===== config.mk =====
export PLATFORM = asap7
export DESIGN_NAME = alu_arbiter
export DESIGN_NICKNAME = d
export VERILOG_FILES = /design/src/rtl/alu_arbiter.sv
export SDC_FILE = /design/constraint.sdc
export NUM_CORES = 1
export LEC_CHECK = 0
export BUFFER_PORTS_ARGS = -buffer_cell BUFx2_ASAP7_75t_R
export CAP_MARGIN = 20
export CELL_PAD_IN_SITES_DETAIL_PLACEMENT = 1
export CELL_PAD_IN_SITES_GLOBAL_PLACEMENT = 1
export CORE_MARGIN = 1
export CORE_UTILIZATION = 23
export CORNER = BC
export DETAILED_ROUTE_END_ITERATION = 16
export PLACE_DENSITY = 0.79
export SLEW_MARGIN = 30
export SYNTH_ARGS = -nofsm -noshare
export SYNTH_HDL_FRONTEND = slang
export SYNTH_SLANG_ARGS = --single-unit

===== constraint.sdc =====
# times in ps, capacitances in fF
create_clock -name clk -period 274 [get_ports clk]
set_clock_uncertainty 5 [all_clocks]
set_input_delay 41.1 -clock clk [delete_from_list [all_inputs] [get_ports clk]]
set_output_delay 41.1 -clock clk [all_outputs]
set_load 3 [all_outputs]

===== src/rtl/alu_arbiter.sv =====
// Round-robin arbiter and sequencer for the shared 16-bit ALU between two requesters,
// with a one-entry registered response buffer and the architected ZVN flag register.
module alu_arbiter (
   input  logic        clk,
   input  logic        rst_n,
   input  logic        req0_valid,
   input  logic [3:0]  req0_opcode,
   input  logic [15:0] req0_a,
   input  logic [15:0] req0_b,
   output logic        req0_ready,
   input  logic        req1_valid,
   input  logic [3:0]  req1_opcode,
   input  logic [15:0] req1_a,
   input  logic [15:0] req1_b,
   output logic        req1_ready,
   output logic [3:0]  alu_opcode,
   output logic [15:0] alu_in1,
   output logic [15:0] alu_in2,
   input  logic [15:0] alu_out,
   input  logic [2:0]  alu_flags,
   input  logic [2:0]  alu_en,
   output logic        rsp_valid,
   output logic        rsp_id,
   output logic [15:0] rsp_data,
   output logic [2:0]  rsp_flags,
   input  logic        rsp_ready,
   output logic [2:0]  flags
);

   logic last_grant;
   logic any_req;
   logic grant;
   logic can_accept;
   logic accept;

   assign any_req    = req0_valid | req1_valid;
   assign can_accept = ~rsp_valid | rsp_ready;
   // rst_n gates acceptance so no ready is raised while reset is held
   assign accept     = rst_n & any_req & can_accept;
   assign req0_ready = accept & ~grant;
   assign req1_ready = accept & grant;

   always_comb begin
      grant = 1'b0;
      if (req0_valid && req1_valid) begin
         grant = ~last_grant;
      end else if (req1_valid) begin
         grant = 1'b1;
      end
   end

   always_comb begin
      alu_opcode = '0;
      alu_in1    = '0;
      alu_in2    = '0;
      if (any_req) begin
         if (grant) begin
            alu_opcode = req1_opcode;
            alu_in1    = req1_a;
            alu_in2    = req1_b;
         end else begin
            alu_opcode = req0_opcode;
            alu_in1    = req0_a;
            alu_in2    = req0_b;
         end
      end
   end

   always_ff @(posedge clk or negedge rst_n) begin
      if (!rst_n) begin
         rsp_valid  <= 1'b0;
         rsp_id     <= 1'b0;
         rsp_data   <= '0;
         rsp_flags  <= '0;
         flags      <= '0;
         last_grant <= 1'b1;
      end else if (accept) begin
         rsp_valid  <= 1'b1;
         rsp_id     <= grant;
         rsp_data   <= alu_out;
         rsp_flags  <= alu_flags;
         last_grant <= grant;
         // only the execute stage owns the architected flags
         if (!grant) begin
            flags <= (flags & ~alu_en) | (alu_flags & alu_en);
         end
      end else if (rsp_valid && rsp_ready) begin
         rsp_valid <= 1'b0;
      end
   end

endmodule


===== asap7_excerpts/config.mk =====
# Some lines of asap7/config.mk
# A value set with ?= is a default, which the design's own settings replace.
export DONT_USE_CELLS          = *x1p*_ASAP7* *xp*_ASAP7*
export DONT_USE_CELLS          += SDF* ICG*
export IO_PLACER_H             ?= M4
export IO_PLACER_V             ?= M5
export PLACE_DENSITY ?= 0.60
export MIN_ROUTING_LAYER       ?= M2
export MIN_CLK_ROUTING_LAYER   ?= M4
export MAX_ROUTING_LAYER       ?= M7

===== asap7_excerpts/tech.lef =====
# Some lines of asap7/lef/asap7_tech_1x_201209.lef
LAYER M1
  TYPE ROUTING ;
  DIRECTION VERTICAL ;
  PITCH 0.036 ;
  WIDTH 0.018 ;
END M1
LAYER M2
  TYPE ROUTING ;
  DIRECTION HORIZONTAL ;
  WIDTH 0.018 ;
  PITCH 0.045 0.036 ;
END M2
LAYER M3
  TYPE ROUTING ;
  DIRECTION VERTICAL ;
  PITCH 0.036 ;
  WIDTH 0.018 ;
END M3
LAYER M4
  TYPE ROUTING ;
  DIRECTION HORIZONTAL ;
  PITCH 0.048 ;
  WIDTH 0.024 ;
END M4
LAYER M5
  TYPE ROUTING ;
  DIRECTION VERTICAL ;
  PITCH 0.048 ;
  WIDTH 0.024 ;
END M5
LAYER M6
  TYPE ROUTING ;
  DIRECTION HORIZONTAL ;
  PITCH 0.064 ;
  WIDTH 0.032 ;
END M6
LAYER M7
  TYPE ROUTING ;
  DIRECTION VERTICAL ;
  PITCH 0.064 ;
  WIDTH 0.032 ;
  TYPE ROUTING ;
  DIRECTION VERTICAL ;
END M7
# Some lines of asap7/lef/asap7sc7p5t_28_R_1x_220121a.lef
SITE asap7sc7p5t
  CLASS CORE ;
  SIZE 0.054 BY 0.270 ;
END asap7sc7p5t

===== asap7_excerpts/setRC.tcl =====
# Some lines of asap7/setRC.tcl
# kohm/um and fF/um, for estimates until the routed wires are extracted.
set_layer_rc -layer M2 -resistance 4.62311E-02 -capacitance 1.84542E-01
set_layer_rc -layer M3 -resistance 3.63251E-02 -capacitance 1.53955E-01
set_layer_rc -layer M4 -resistance 2.03083E-02 -capacitance 1.89434E-01
set_layer_rc -layer M5 -resistance 1.93005E-02 -capacitance 1.71593E-01
set_layer_rc -layer M6 -resistance 1.18619E-02 -capacitance 1.76146E-01
set_layer_rc -layer M7 -resistance 1.25311E-02 -capacitance 1.47030E-01
set_wire_rc -signal -resistance 3.23151E-02 -capacitance 1.73323E-01
set_wire_rc -clock -resistance 5.13971E-02 -capacitance 1.44549E-01

===== asap7_excerpts/cells.lib =====
/* Parts of the Liberty data used for synthesis and timing (excerpt, values as in the source).
   Cells: for some kinds of gate, the type with the most instances after synthesis (run 1). Some
   cells of the worst setup path after synthesis (run 1) are included. Some of that path's arcs have
   their delay table, with only the index points near the path's slews and loads. Where several
   tables fit an arc's edges, the slowest sets its delay; tables that set no delay on this path are
   left out. All files have the units and conditions of the first. Other cells, attributes and
   tables are omitted. */
/* asap7/lib/NLDM/asap7sc7p5t_AO_RVT_FF_nldm_211120.lib.gz */
library (asap7sc7p5t_AO_RVT_FF_nldm_211120) {
  delay_model : table_lookup;
  capacitive_load_unit (1,ff);
  leakage_power_unit : "1pW";
  time_unit : "1ps";
  voltage_unit : "1V";
  nom_temperature : 0;
  nom_voltage : 0.77;
  operating_conditions (PVT_0P77V_0C) {
    process : 1;
    temperature : 0;
    voltage : 0.77;
  }
  lu_table_template (delay_template_7x7_x1) {
    variable_1 : input_net_transition;
    variable_2 : total_output_net_capacitance;
  }
  cell (AO21x1_ASAP7_75t_R) {
    area : 0.08748;
    leakage_power () {
      value : 82.0151;
    }
    pin (Y) {
      direction : output;
      function : "(A1 * A2) + (B)";
      max_capacitance : 46.08;
      timing () {
        related_pin : "B";
        timing_sense : positive_unate;
        timing_type : combinational;
        when : "(!A1 * A2)";
        cell_fall (delay_template_7x7_x1) {
          index_1 ("5, 10, 20");
          index_2 ("2.88, 5.76");
          values ( \
            "20.9613, 27.8794", \
            "22.0666, 28.9953", \
            "24.1997, 31.1317" \
          );
        }
      }
    }
    pin (A1) {
      direction : input;
      capacitance : 0.620008;
    }
    pin (A2) {
      direction : input;
      capacitance : 0.634173;
    }
    pin (B) {
      direction : input;
      capacitance : 0.634463;
    }
  }
}
/* asap7/lib/NLDM/asap7sc7p5t_INVBUF_RVT_FF_nldm_220122.lib.gz */
library (asap7sc7p5t_INVBUF_RVT_FF_nldm_211120) {
  lu_table_template (delay_template_7x7_x1) {
    variable_1 : input_net_transition;
    variable_2 : total_output_net_capacitance;
  }
  cell (BUFx2_ASAP7_75t_R) {
    area : 0.0729;
    pin (Y) {
      direction : output;
      function : "A";
      max_capacitance : 92.16;
      timing () {
        related_pin : "A";
        timing_sense : positive_unate;
        timing_type : combinational;
        cell_fall (delay_template_7x7_x1) {
          index_1 ("10, 20, 40");
          index_2 ("2.88, 5.76");
          values ( \
            "17.2451, 21.0313", \
            "20.3794, 24.1683", \
            "25.2633, 29.1814" \
          );
        }
      }
    }
    pin (A) {
      direction : input;
      capacitance : 0.577042;
    }
  }
  cell (INVx2_ASAP7_75t_R) {
    area : 0.05832;
    pin (Y) {
      direction : output;
      function : "!A";
      max_capacitance : 92.16;
      timing () {
        related_pin : "A";
        timing_sense : negative_unate;
        timing_type : combinational;
        cell_fall (delay_template_7x7_x1) {
          index_1 ("20, 40");
          index_2 ("2.88, 5.76, 11.52");
          values ( \
            "9.84565, 14.151, 21.0103", \
            "12.6278, 18.3764, 26.9845" \
          );
        }
      }
    }
    pin (A) {
      direction : input;
      capacitance : 1.32045;
    }
  }
}
/* asap7/lib/NLDM/asap7sc7p5t_OA_RVT_FF_nldm_211120.lib.gz */
library (asap7sc7p5t_OA_RVT_FF_nldm_211120) {
  lu_table_template (delay_template_7x7_x1) {
    variable_1 : input_net_transition;
    variable_2 : total_output_net_capacitance;
  }
  cell (OA211x2_ASAP7_75t_R) {
    area : 0.11664;
    leakage_power () {
      value : 109.87;
    }
    pin (Y) {
      direction : output;
      function : "(A1 * B * C) + (A2 * B * C)";
      max_capacitance : 92.16;
      timing () {
        related_pin : "A1";
        timing_sense : positive_unate;
        timing_type : combinational;
        cell_fall (delay_template_7x7_x1) {
          index_1 ("10, 20");
          index_2 ("1.44, 2.88");
          values ( \
            "23.382, 26.1797", \
            "25.5373, 28.3181" \
          );
        }
      }
    }
    pin (A1) {
      direction : input;
      capacitance : 0.541166;
    }
    pin (A2) {
      direction : input;
      capacitance : 0.570419;
    }
    pin (B) {
      direction : input;
      capacitance : 0.437017;
    }
    pin (C) {
      direction : input;
      capacitance : 0.447261;
    }
  }
}
/* asap7/lib/NLDM/asap7sc7p5t_SEQ_RVT_FF_nldm_220123.lib */
library (asap7sc7p5t_SEQ_RVT_FF_nldm_220123) {
  lu_table_template (delay_template_7x7) {
    variable_1 : input_net_transition;
    variable_2 : total_output_net_capacitance;
  }
  cell (DFFASRHQNx1_ASAP7_75t_R) {
    area : 0.37908;
    leakage_power () {
      value : 190.671;
    }
    pin (QN) {
      direction : output;
      function : "IQN";
      max_capacitance : 46.08;
      timing () {
        related_pin : "CLK";
        timing_sense : non_unate;
        timing_type : rising_edge;
        cell_rise (delay_template_7x7) {
          index_1 ("5, 10");
          index_2 ("2.88, 5.76");
          values ( \
            "46.3054, 55.9834", \
            "47.8334, 57.5094" \
          );
        }
      }
    }
    pin (CLK) {
      direction : input;
      capacitance : 0.503152;
    }
    pin (D) {
      direction : input;
      capacitance : 0.623429;
    }
    pin (RESETN) {
      direction : input;
      capacitance : 0.802909;
    }
    pin (SETN) {
      direction : input;
      capacitance : 1.16446;
    }
    ff (IQN,IQNN) {
      clear : "!SETN";
      clocked_on : "CLK";
      next_state : "!D";
      preset : "!RESETN";
    }
  }
}

Yosys cells after proc, flatten, opt, wreduce, memory -nomap -nowiden
Cells that the tools add are included.
{ "totals": {"register_bits": 25, "in_bits": 99, "out_inout_bits": 62} }
{ "op_classes": {"muxes": 10, "n_bitwise": 13, "n_reduce_logical": 4} }
{ "op_table": {"columns": ["cell", "count"], "rows": [
  ["$mux W16", 4],
  ["$mux W4", 2],
  ["$and A3 B3 Y3", 2],
  ["$and A1 B1 Y1", 4],
  ["$mux W1", 4],
  ["$not A1 Y1", 3],
  ["$not A3 Y3", 1],
  ["$or A3 B3 Y3", 1],
  ["$logic_and A1 B1 Y1", 2],
  ["$or A1 B1 Y1", 2],
  ["$reduce_and A2 Y1", 1],
  ["$reduce_bool A2 Y1", 1]
]} }

Logic depth before layout (Yosys ltp)
Gate-level depths: netlist (run 1).
{ "logic_depth": {"ltp_word": 4, "depth_mapped": 5} }

Worst setup path after synthesis (run 1)
No wires, ideal clock.
{ "synth_path": {"kind": "register -> output", "from": "reg last_grant", "to": "out alu_in1[14]", "arrival_ps": 133.3, "t_required_ps": 227.9, "slack_ps": 94.6, "stages_incl_launch_ff": 5, "n_path_buf": 1, "path_cell_list": "DFFASRHQNx1 INVx2 BUFx2 OA211x2 AO21x1"} }
{ "synth_via": {"elab_chain_cells": 4} }
{ "synth_rtl": {"columns": ["element", "line_no", "rtl"], "rows": [
  ["from (decl)", "30", "logic last_grant;"],
  ["from (signal assigned)", "82", "last_grant <= grant;"],
  ["$not A1 Y1", "46", "grant = ~last_grant;"],
  ["$mux W1", "45", "if (req0_valid && req1_valid) begin"],
  ["$mux W16", "57", "if (grant) begin"],
  ["$mux W16", "56", "if (any_req) begin"],
  ["to (decl)", "17", "output logic [15:0] alu_in1,"]
]} }
Every way passes these cells.

Final worst setup path (run 1)
{ "layout_path": {"from": "reg last_grant", "to": "out alu_in2[14]"} }
{ "layout_via": {"elab_chain_cells": 4} }
{ "layout_rtl": {"columns": ["element", "line_no", "rtl"], "rows": [
  ["$not A1 Y1", "46", null],
  ["$mux W1", "45", null],
  ["$mux W16", "57", null],
  ["$mux W16", "56", null],
  ["to (decl)", "18", "output logic [15:0] alu_in2,"]
]} }
Every way passes these cells.

The excerpt's cells in the synthesized netlist (run 1)
{ "synth_cells_by_type": {"columns": ["cell", "count", "total_area_um2"], "rows": [
  ["AO21x1", 46, 4.024],
  ["OA211x2", 39, 4.549],
  ["DFFASRHQNx1", 25, 9.477],
  ["BUFx2", 16, 1.166],
  ["INVx2", 2, 0.117],
  ["other types (13)", 78, 6.561],
  ["total", 206, 25.894]
]} }

Cell delays on the worst setup path before layout (run 1)
No wires, ideal clock.
{ "synth_launch": {"kind": "register -> output", "launch_clk_at_ps": 0.0} }
{ "synth_arcs": {"columns": ["cell", "arc", "edge_in_out", "input_slew_ps", "fanout", "load_fF", "arc_delay_ps"], "rows": [
  ["DFFASRHQNx1", "CLK -> QN", "rise -> rise", 0.0, 3, 3.45, 46.7],
  ["INVx2", "A -> Y", "rise -> fall", 30.7, 10, 6.22, 17.0],
  ["BUFx2", "A -> Y", "fall -> fall", 21.6, 10, 5.41, 24.1],
  ["OA211x2", "A1 -> Y", "fall -> fall", 16.7, 1, 0.63, 23.3],
  ["AO21x1", "B -> Y", "fall -> fall", 9.2, 1, 3.00, 22.2]
]} }
{ "synth_path_end": {"arrival_ps": 133.3, "t_required_ps": 227.9, "slack_ps": 94.6} }

==> results of run 1 <==
[flip-flops by register name, indices dropped and copies added, names as in the netlist]
| register | flops |
|---|---|
| rsp_id | 1 |
| rsp_data | 16 |
| flags | 3 |
| last_grant | 1 |
| rsp_flags | 3 |
| rsp_valid | 1 |
[cells in the mapped netlist]
cell and number:
TIEHIx1 1, AO21x2 15, BUFx2 16, AND2x2 20, INVx1 25, OA211x2 39, OA21x2 1, AO21x1 46
BUFx6f 3, OA221x2 1, INVx2 2, NAND2x1 1, AOI21x1 1, NAND3x1 3, DFFASRHQNx1 25, OAI21x1 1
NOR2x1 3, AND4x1 3
[cell type report]
type | count | area share, %
clock buffer | 4 | 0.7210
inverter | 27 | 2.992
multi-input combinational | 134 | 33.53
sequential | 25 | 23.43
tap | 78 | 5.624
tie | 25 | 2.704
timing repair buffer | 169 | 31.00
[per-stage QoR]
step           hold WS, ps  setup WS [ps]
4_1_cts             0.5776          24.91
2_1_floorplan        10.31          94.62
3_5_place_dp         36.21          55.89
5_1_grt              10.75          14.78
6_report             11.78          22.27
3_3_place_gp         36.33          59.38
[kinds of logic (layout without fill, tap and decap cells)]
logic type	Yosys count	after routing	synth area share (%)
AOI/OAI and AO/OA	104	104	41.22
buffers and inverters	46	200	10.87
other	1	25	0.1689
and+or+nand+nor	30	30	11.15
DFF	25	25	36.60
[tightest hold or removal path: cells and delay by family]
kind	cells	cell delay, ps
buf+inv	3	39
[final timing paths]
path,to,slack [ps]
setup / recovery,alu_in2[14],22
hold / removal,rsp_valid,12
setup reg to reg,rsp_data[8],104
hold reg to reg,flags[1],44
max in group asynchronous,flags[2],203
min in group clk,rsp_valid,19
[power by group]
part           switching (W)  internal, W
clock              0.0000402    0.0000196
combinational       0.000133     0.000126
sequential        0.00000914     0.000141
total               0.000182     0.000286
[per-layer routing]
metal / global-route usage [%] / wire [um] / share of wire (%) / vias to the layer above
M1: - / - / - / 1055
M2: 11.59 / 276 / 32 / 1359
M3: 12.59 / 390 / 45 / 233
M4: 4.366 / 127 / 15 / 90
M5: 3.236 / 74 / 8.5 / 0
M6: 0 / 0 / 0 / 0
M7: 0 / 0 / 0 / -
==> reports/qor.yml, run 1 <==
detailed_routing:
  post_drt_wl_per_cell_um: 1.881
  drt_iter0_drc: 78
  vias: 2737
  ant_nets: 0
  dr.pass1.iters: 4
  wl_um: 869
  drc: 0
  via_per_inst: 5.924
place:
  numPortBuffers: 160
  dp_hpwl_um: 723.4
  dpl_cell_area_um2: 40.01
  place_inst: 456
  gp_congestion: 0.5492
final_layout:
  mostFrequentLayoutCells: "BUFx2, AO21x1, OA211x2"
  final_cell_area_um2: 40.44
  utilization_pct: 36.29
  instances_no_fill: 462
  layout-drive-gt1-share_pct: 65.36
  syn2layout_area_growth_pct: 56.19
  seq_area_um2: 9.477
  final_nets: 484
  multi_input_area_um2: 13.56
  antenna_cells: 0
  layout_commonest_cell: "BUFx2"
  n_fill_cell: 743
worst_setup_path:
  critPathArrivalTime_ps: 206
  start_kind: "flip-flop"
  cp-startpoint: "last_grant"
  crit_path_max_fanout: 36
  crit_buf_inv: 3
  cp_cell_sequence: "INVx2, BUFx3, OA211x2, AO21x1, BUFx2"
  required_ps: 228
  critical_path_class: "reg2out"
  cp_top_family: "flip-flops"
  slowest_stage: "DFFASRHQNx1"
  cp.depth: 5
  end_kind: "output pin"
  worstRegToRegCells: 4
  reg2reg_from: "rsp_valid"
  critPathMaxStageDelay_ps: 55
synth:
  synth_top_cell_by_area: "DFFASRHQNx1"
  ys_top_cells_by_area: "DFFASRHQNx1, OA211x2, AO21x1"
  synth_top_area_share_pct: 36.60
  synthCells: 206
  synth_seq_cells: 25
  ys_seq_area_share_pct: 36.60
  synth_area_um2: 25.89
  ys_warn_count: 1
  syn_avg_cell_area_um2: 0.1257
  ys_types: 18
timing:
  rsz0062_at_grt: "false"
  setup_viol: 0
  hold_viol_final: 0
  finalCritPeriodShare_pct: 91.87
  fmax_ghz: 3.973
  tns_ps: 0
  maxSlewHeadroom_pct: 77.45
  layout_min_cycle_time_ps: 251.7
  maxSlewViolCount: 0
  worst_pin_slew_ps: 72.16
floorplanning:
  die_h_um: 12.61
  pin_count: 161
  die-area_um2: 159.0
  start_util_pct: 23.23
  die_w_um: 12.61
  rows: 39
  coreArea_um2: 111.5
run_status:
  status: "completed"
clock_network:
  clock_sinks: 25
  postCtsResizedCells: 0
  clockBufferDepth: 2
  numCtsBuffers: 3
  cts_hold_buf: 1
  root_buffer: "BUFx2"
  cts_tree: "built"
  clock_latency_ps: 37
  htree_levels: 1
  cts_setup_buffers: 0
  cts.clk_slew.worst_paths_ps: 31
pwr:
  cellPowerDensity_nw_per_um2: 11580
  power_w: 0.0004685
  p_leak_nw: 20.37
  peakVddDrop_v: 0.003530
global_route:
  grt_pass1_vias: 2836
  grt_pass1_wl_um: 1345
  grt.total_usage_pct: 6.431
  grt_start_max_net_pins: 37
  gr-total-overflow: 0
job:
  maxCapViolCount: 0
min_path:
  min_path_type: "in2async"
(Power assumes the default switching activity.)
==> run 2, diff against run 1 <==
--- a/config.mk
+++ b/config.mk
@@ -14,2 +14,3 @@
 export CORNER = BC
+export CTS_CLUSTER_DIAMETER = 8
 export DETAILED_ROUTE_END_ITERATION = 16
==> constraint.sdc (replaced) <==
# times in ps, capacitances in fF
create_clock -name clk -period 274 [get_ports clk]
set_clock_uncertainty 5 [all_clocks]
set_input_delay 54.8 -clock clk [delete_from_list [all_inputs] [get_ports clk]]
set_output_delay 54.8 -clock clk [all_outputs]
set_load 3 [all_outputs]
==> reports/qor.yml, run 2 (synthesized netlist as in run 1, its figures left out) <==
final_layout:
  regMostFlops: "rsp_data"
  syn2layout_area_growth_pct: 56.48
  final_nets: 482  # -0.41%
  antenna_cells: 0  # unchanged
  reg_top3: "rsp_data (16), flags (3), rsp_flags (3)"
  largest_reg_flops: 16  # unchanged
  utilization_pct: 36.36  # +0.065 points
  layout-drive-gt1-share_pct: 65.18  # -0.18 points
  mostFrequentLayoutCells: "BUFx2, AO21x1, OA211x2"
  final_cell_area_um2: 40.52  # +0.18%
  layout_commonest_cell: "BUFx2"
clock_network:
  cts_tree: "built"
  clock_latency_ps: 38  # about the same
  cts_setup_buffers: 0  # unchanged
  cts.clk_slew.worst_paths_ps: 30  # about the same
  clockBufferDepth: 2  # unchanged
  htree_levels: 1  # unchanged
  root_buffer: "BUFx2"
  clock_sinks: 25  # unchanged
  cts_hold_buf: 0  # -1
  postCtsResizedCells: 0  # unchanged
  numCtsBuffers: 3  # unchanged
worst_setup_path:
  required_ps: 214  # -14 ps
  r2r_end: "rsp_data[3]"
  critical_path_class: "reg2out"
  worstRegToRegCells: 4  # unchanged
  rrSetupSlack_ps: 100  # -4 ps
  reg2reg_from: "rsp_valid"
  end_kind: "output pin"
  start_kind: "flip-flop"
  critPathMaxStageDelay_ps: 55  # about the same
  slowest_stage: "DFFASRHQNx1"
  critPathArrivalTime_ps: 205  # about the same
  crit_path_max_fanout: 36  # unchanged
  cp_cell_sequence: "INVx2, BUFx3, OA211x2, AO21x1, BUFx2"
timing:
  worst_pin_slew_ps: 67.34  # -4.815 ps
  finalCritPeriodShare_pct: 96.77  # +4.9 points
  tns_ps: 0  # unchanged
  setup_viol: 0  # unchanged
  rsz0062_at_grt: "false"
  maxSlewHeadroom_pct: 78.96  # +1.5 points
  fmax_ghz: 3.772  # -5.1%
  hold_viol_final: 0  # unchanged
  layout_min_cycle_time_ps: 265.1  # +13.41 ps
  maxSlewViolCount: 0  # unchanged
floorplanning:
  rows: 39  # unchanged
  coreArea_um2: 111.5  # unchanged
  pin_count: 161  # unchanged
  die-area_um2: 159.0  # unchanged
  start_util_pct: 23.23  # unchanged
  die_h_um: 12.61  # unchanged
  die_w_um: 12.61  # unchanged
pwr:
  cellPowerDensity_nw_per_um2: 12130  # +4.7%
  p_leak_nw: 20.53  # +0.80%
  power_w: 0.0004916  # +4.9%
  peakVddDrop_v: 0.003411  # -3.4%
place:
  dpl_cell_area_um2: 40.07  # +0.15%
  gp_congestion: 0.5448  # -0.80%
  numPortBuffers: 160  # unchanged
  dp_hpwl_um: 734.7  # +1.6%
min_path:
  min_path_type: "in2async"
global_route:
  grt_start_max_net_pins: 39  # +5.4%
  grt_pass1_vias: 2893  # +2.0%
  grt_use_m3_pct: 12.84  # +0.25 points
  grt.total_usage_pct: 6.551  # +0.12 points
  grt_pass1_wl_um: 1368  # +1.7%
  gr-total-overflow: 0  # unchanged
  grt.m4_usage_pct: 3.922  # -0.44 points
  use_m2_pct: 12.00  # +0.42 points
  busiest_layer: "M3"
detailed_routing:
  vias: 2766  # +1.1%
  post_drt_wl_per_cell_um: 1.926  # +2.4%
  ant_nets: 0  # unchanged
  dr.pass1.iters: 3  # -1
  wirelength_m2_um: 290  # +5.1%
  drc: 0  # unchanged
  drt_iter0_drc: 81  # +3.8%
  wl_m3_um: 395  # +1.3%
  via_per_inst: 6.013  # +1.5%
  wl_um: 886  # +2.0%
  dr_wl_m4_um: 118  # -7.1%
run_status:
  status: "completed"
job:
  maxCapViolCount: 0  # unchanged
run 2: cell count changes in the layout (fill, tap and decap cells not counted), sizes merged:
cell,change
BUF,-2
run 2: worst max path at each step:
stage | slack [ps] | startpoint | depth (start not counted) | to
2_1_floorplan | 71 | req0_valid | 4 | alu_in1[14]
3_3_place_gp | 34 | req0_valid | 5 | alu_in2[13]
3_5_place_dp | 32 | req0_valid | 5 | alu_in2[6]
4_1_cts | 11 | last_grant | 5 | alu_in2[6]
5_1_grt | 2 | last_grant | 5 | alu_in1[11]
6_report | 9 | last_grant | 5 | alu_in1[11]
run 2: report_power, final:
group	switching [W]	leakage, nW	internal, W
clock network	0.0000433	0.359	0.0000398
logic	0.000132	17.3	0.000126
registers	0.00000947	2.86	0.000141
total	0.000185	20.5	0.000306
run 2: routing by layer:
layer | vias to the layer above | part of all wire (%)
M1 | 1051 | -
M2 | 1407 | 33
M3 | 216 | 45
M4 | 92 | 13
M5 | 0 | 9.3
M6 | 0 | 0
M7 | - | 0
run 2: final cells by class:
| type | count | area [um2] |
|---|---|---|
| Fill cell | 744 | 70.93 |
| Clock buffer | 4 | 0.4520 |
| Inverter | 27 | 1.210 |
| Sequential cell | 25 | 9.477 |
| Tap cell | 78 | 2.274 |
| Tie cell | 25 | 1.094 |
| Timing Repair Buffer | 167 | 12.45 |
| Multi-Input combinational cell | 134 | 13.56 |
run 2: critical path, delay by kind of cell (launching register included):
| kind | cells | cell delay, ps |
|---|---|---|
| buf+inv | 3 | 53 |
| flops | 1 | 55 |
| compound gates | 2 | 47 |
run 2: per-stage QoR:
step	cells	worst slack [ps]	hold slack, ps
6_report	460	8.863	4.214
5_1_grt	460	1.538	1.626
4_1_cts	460	10.82	2.287
2_1_floorplan	230	71.13	24.01
3_5_place_dp	456	32.20	42.90
3_3_place_gp	456	33.80	42.68
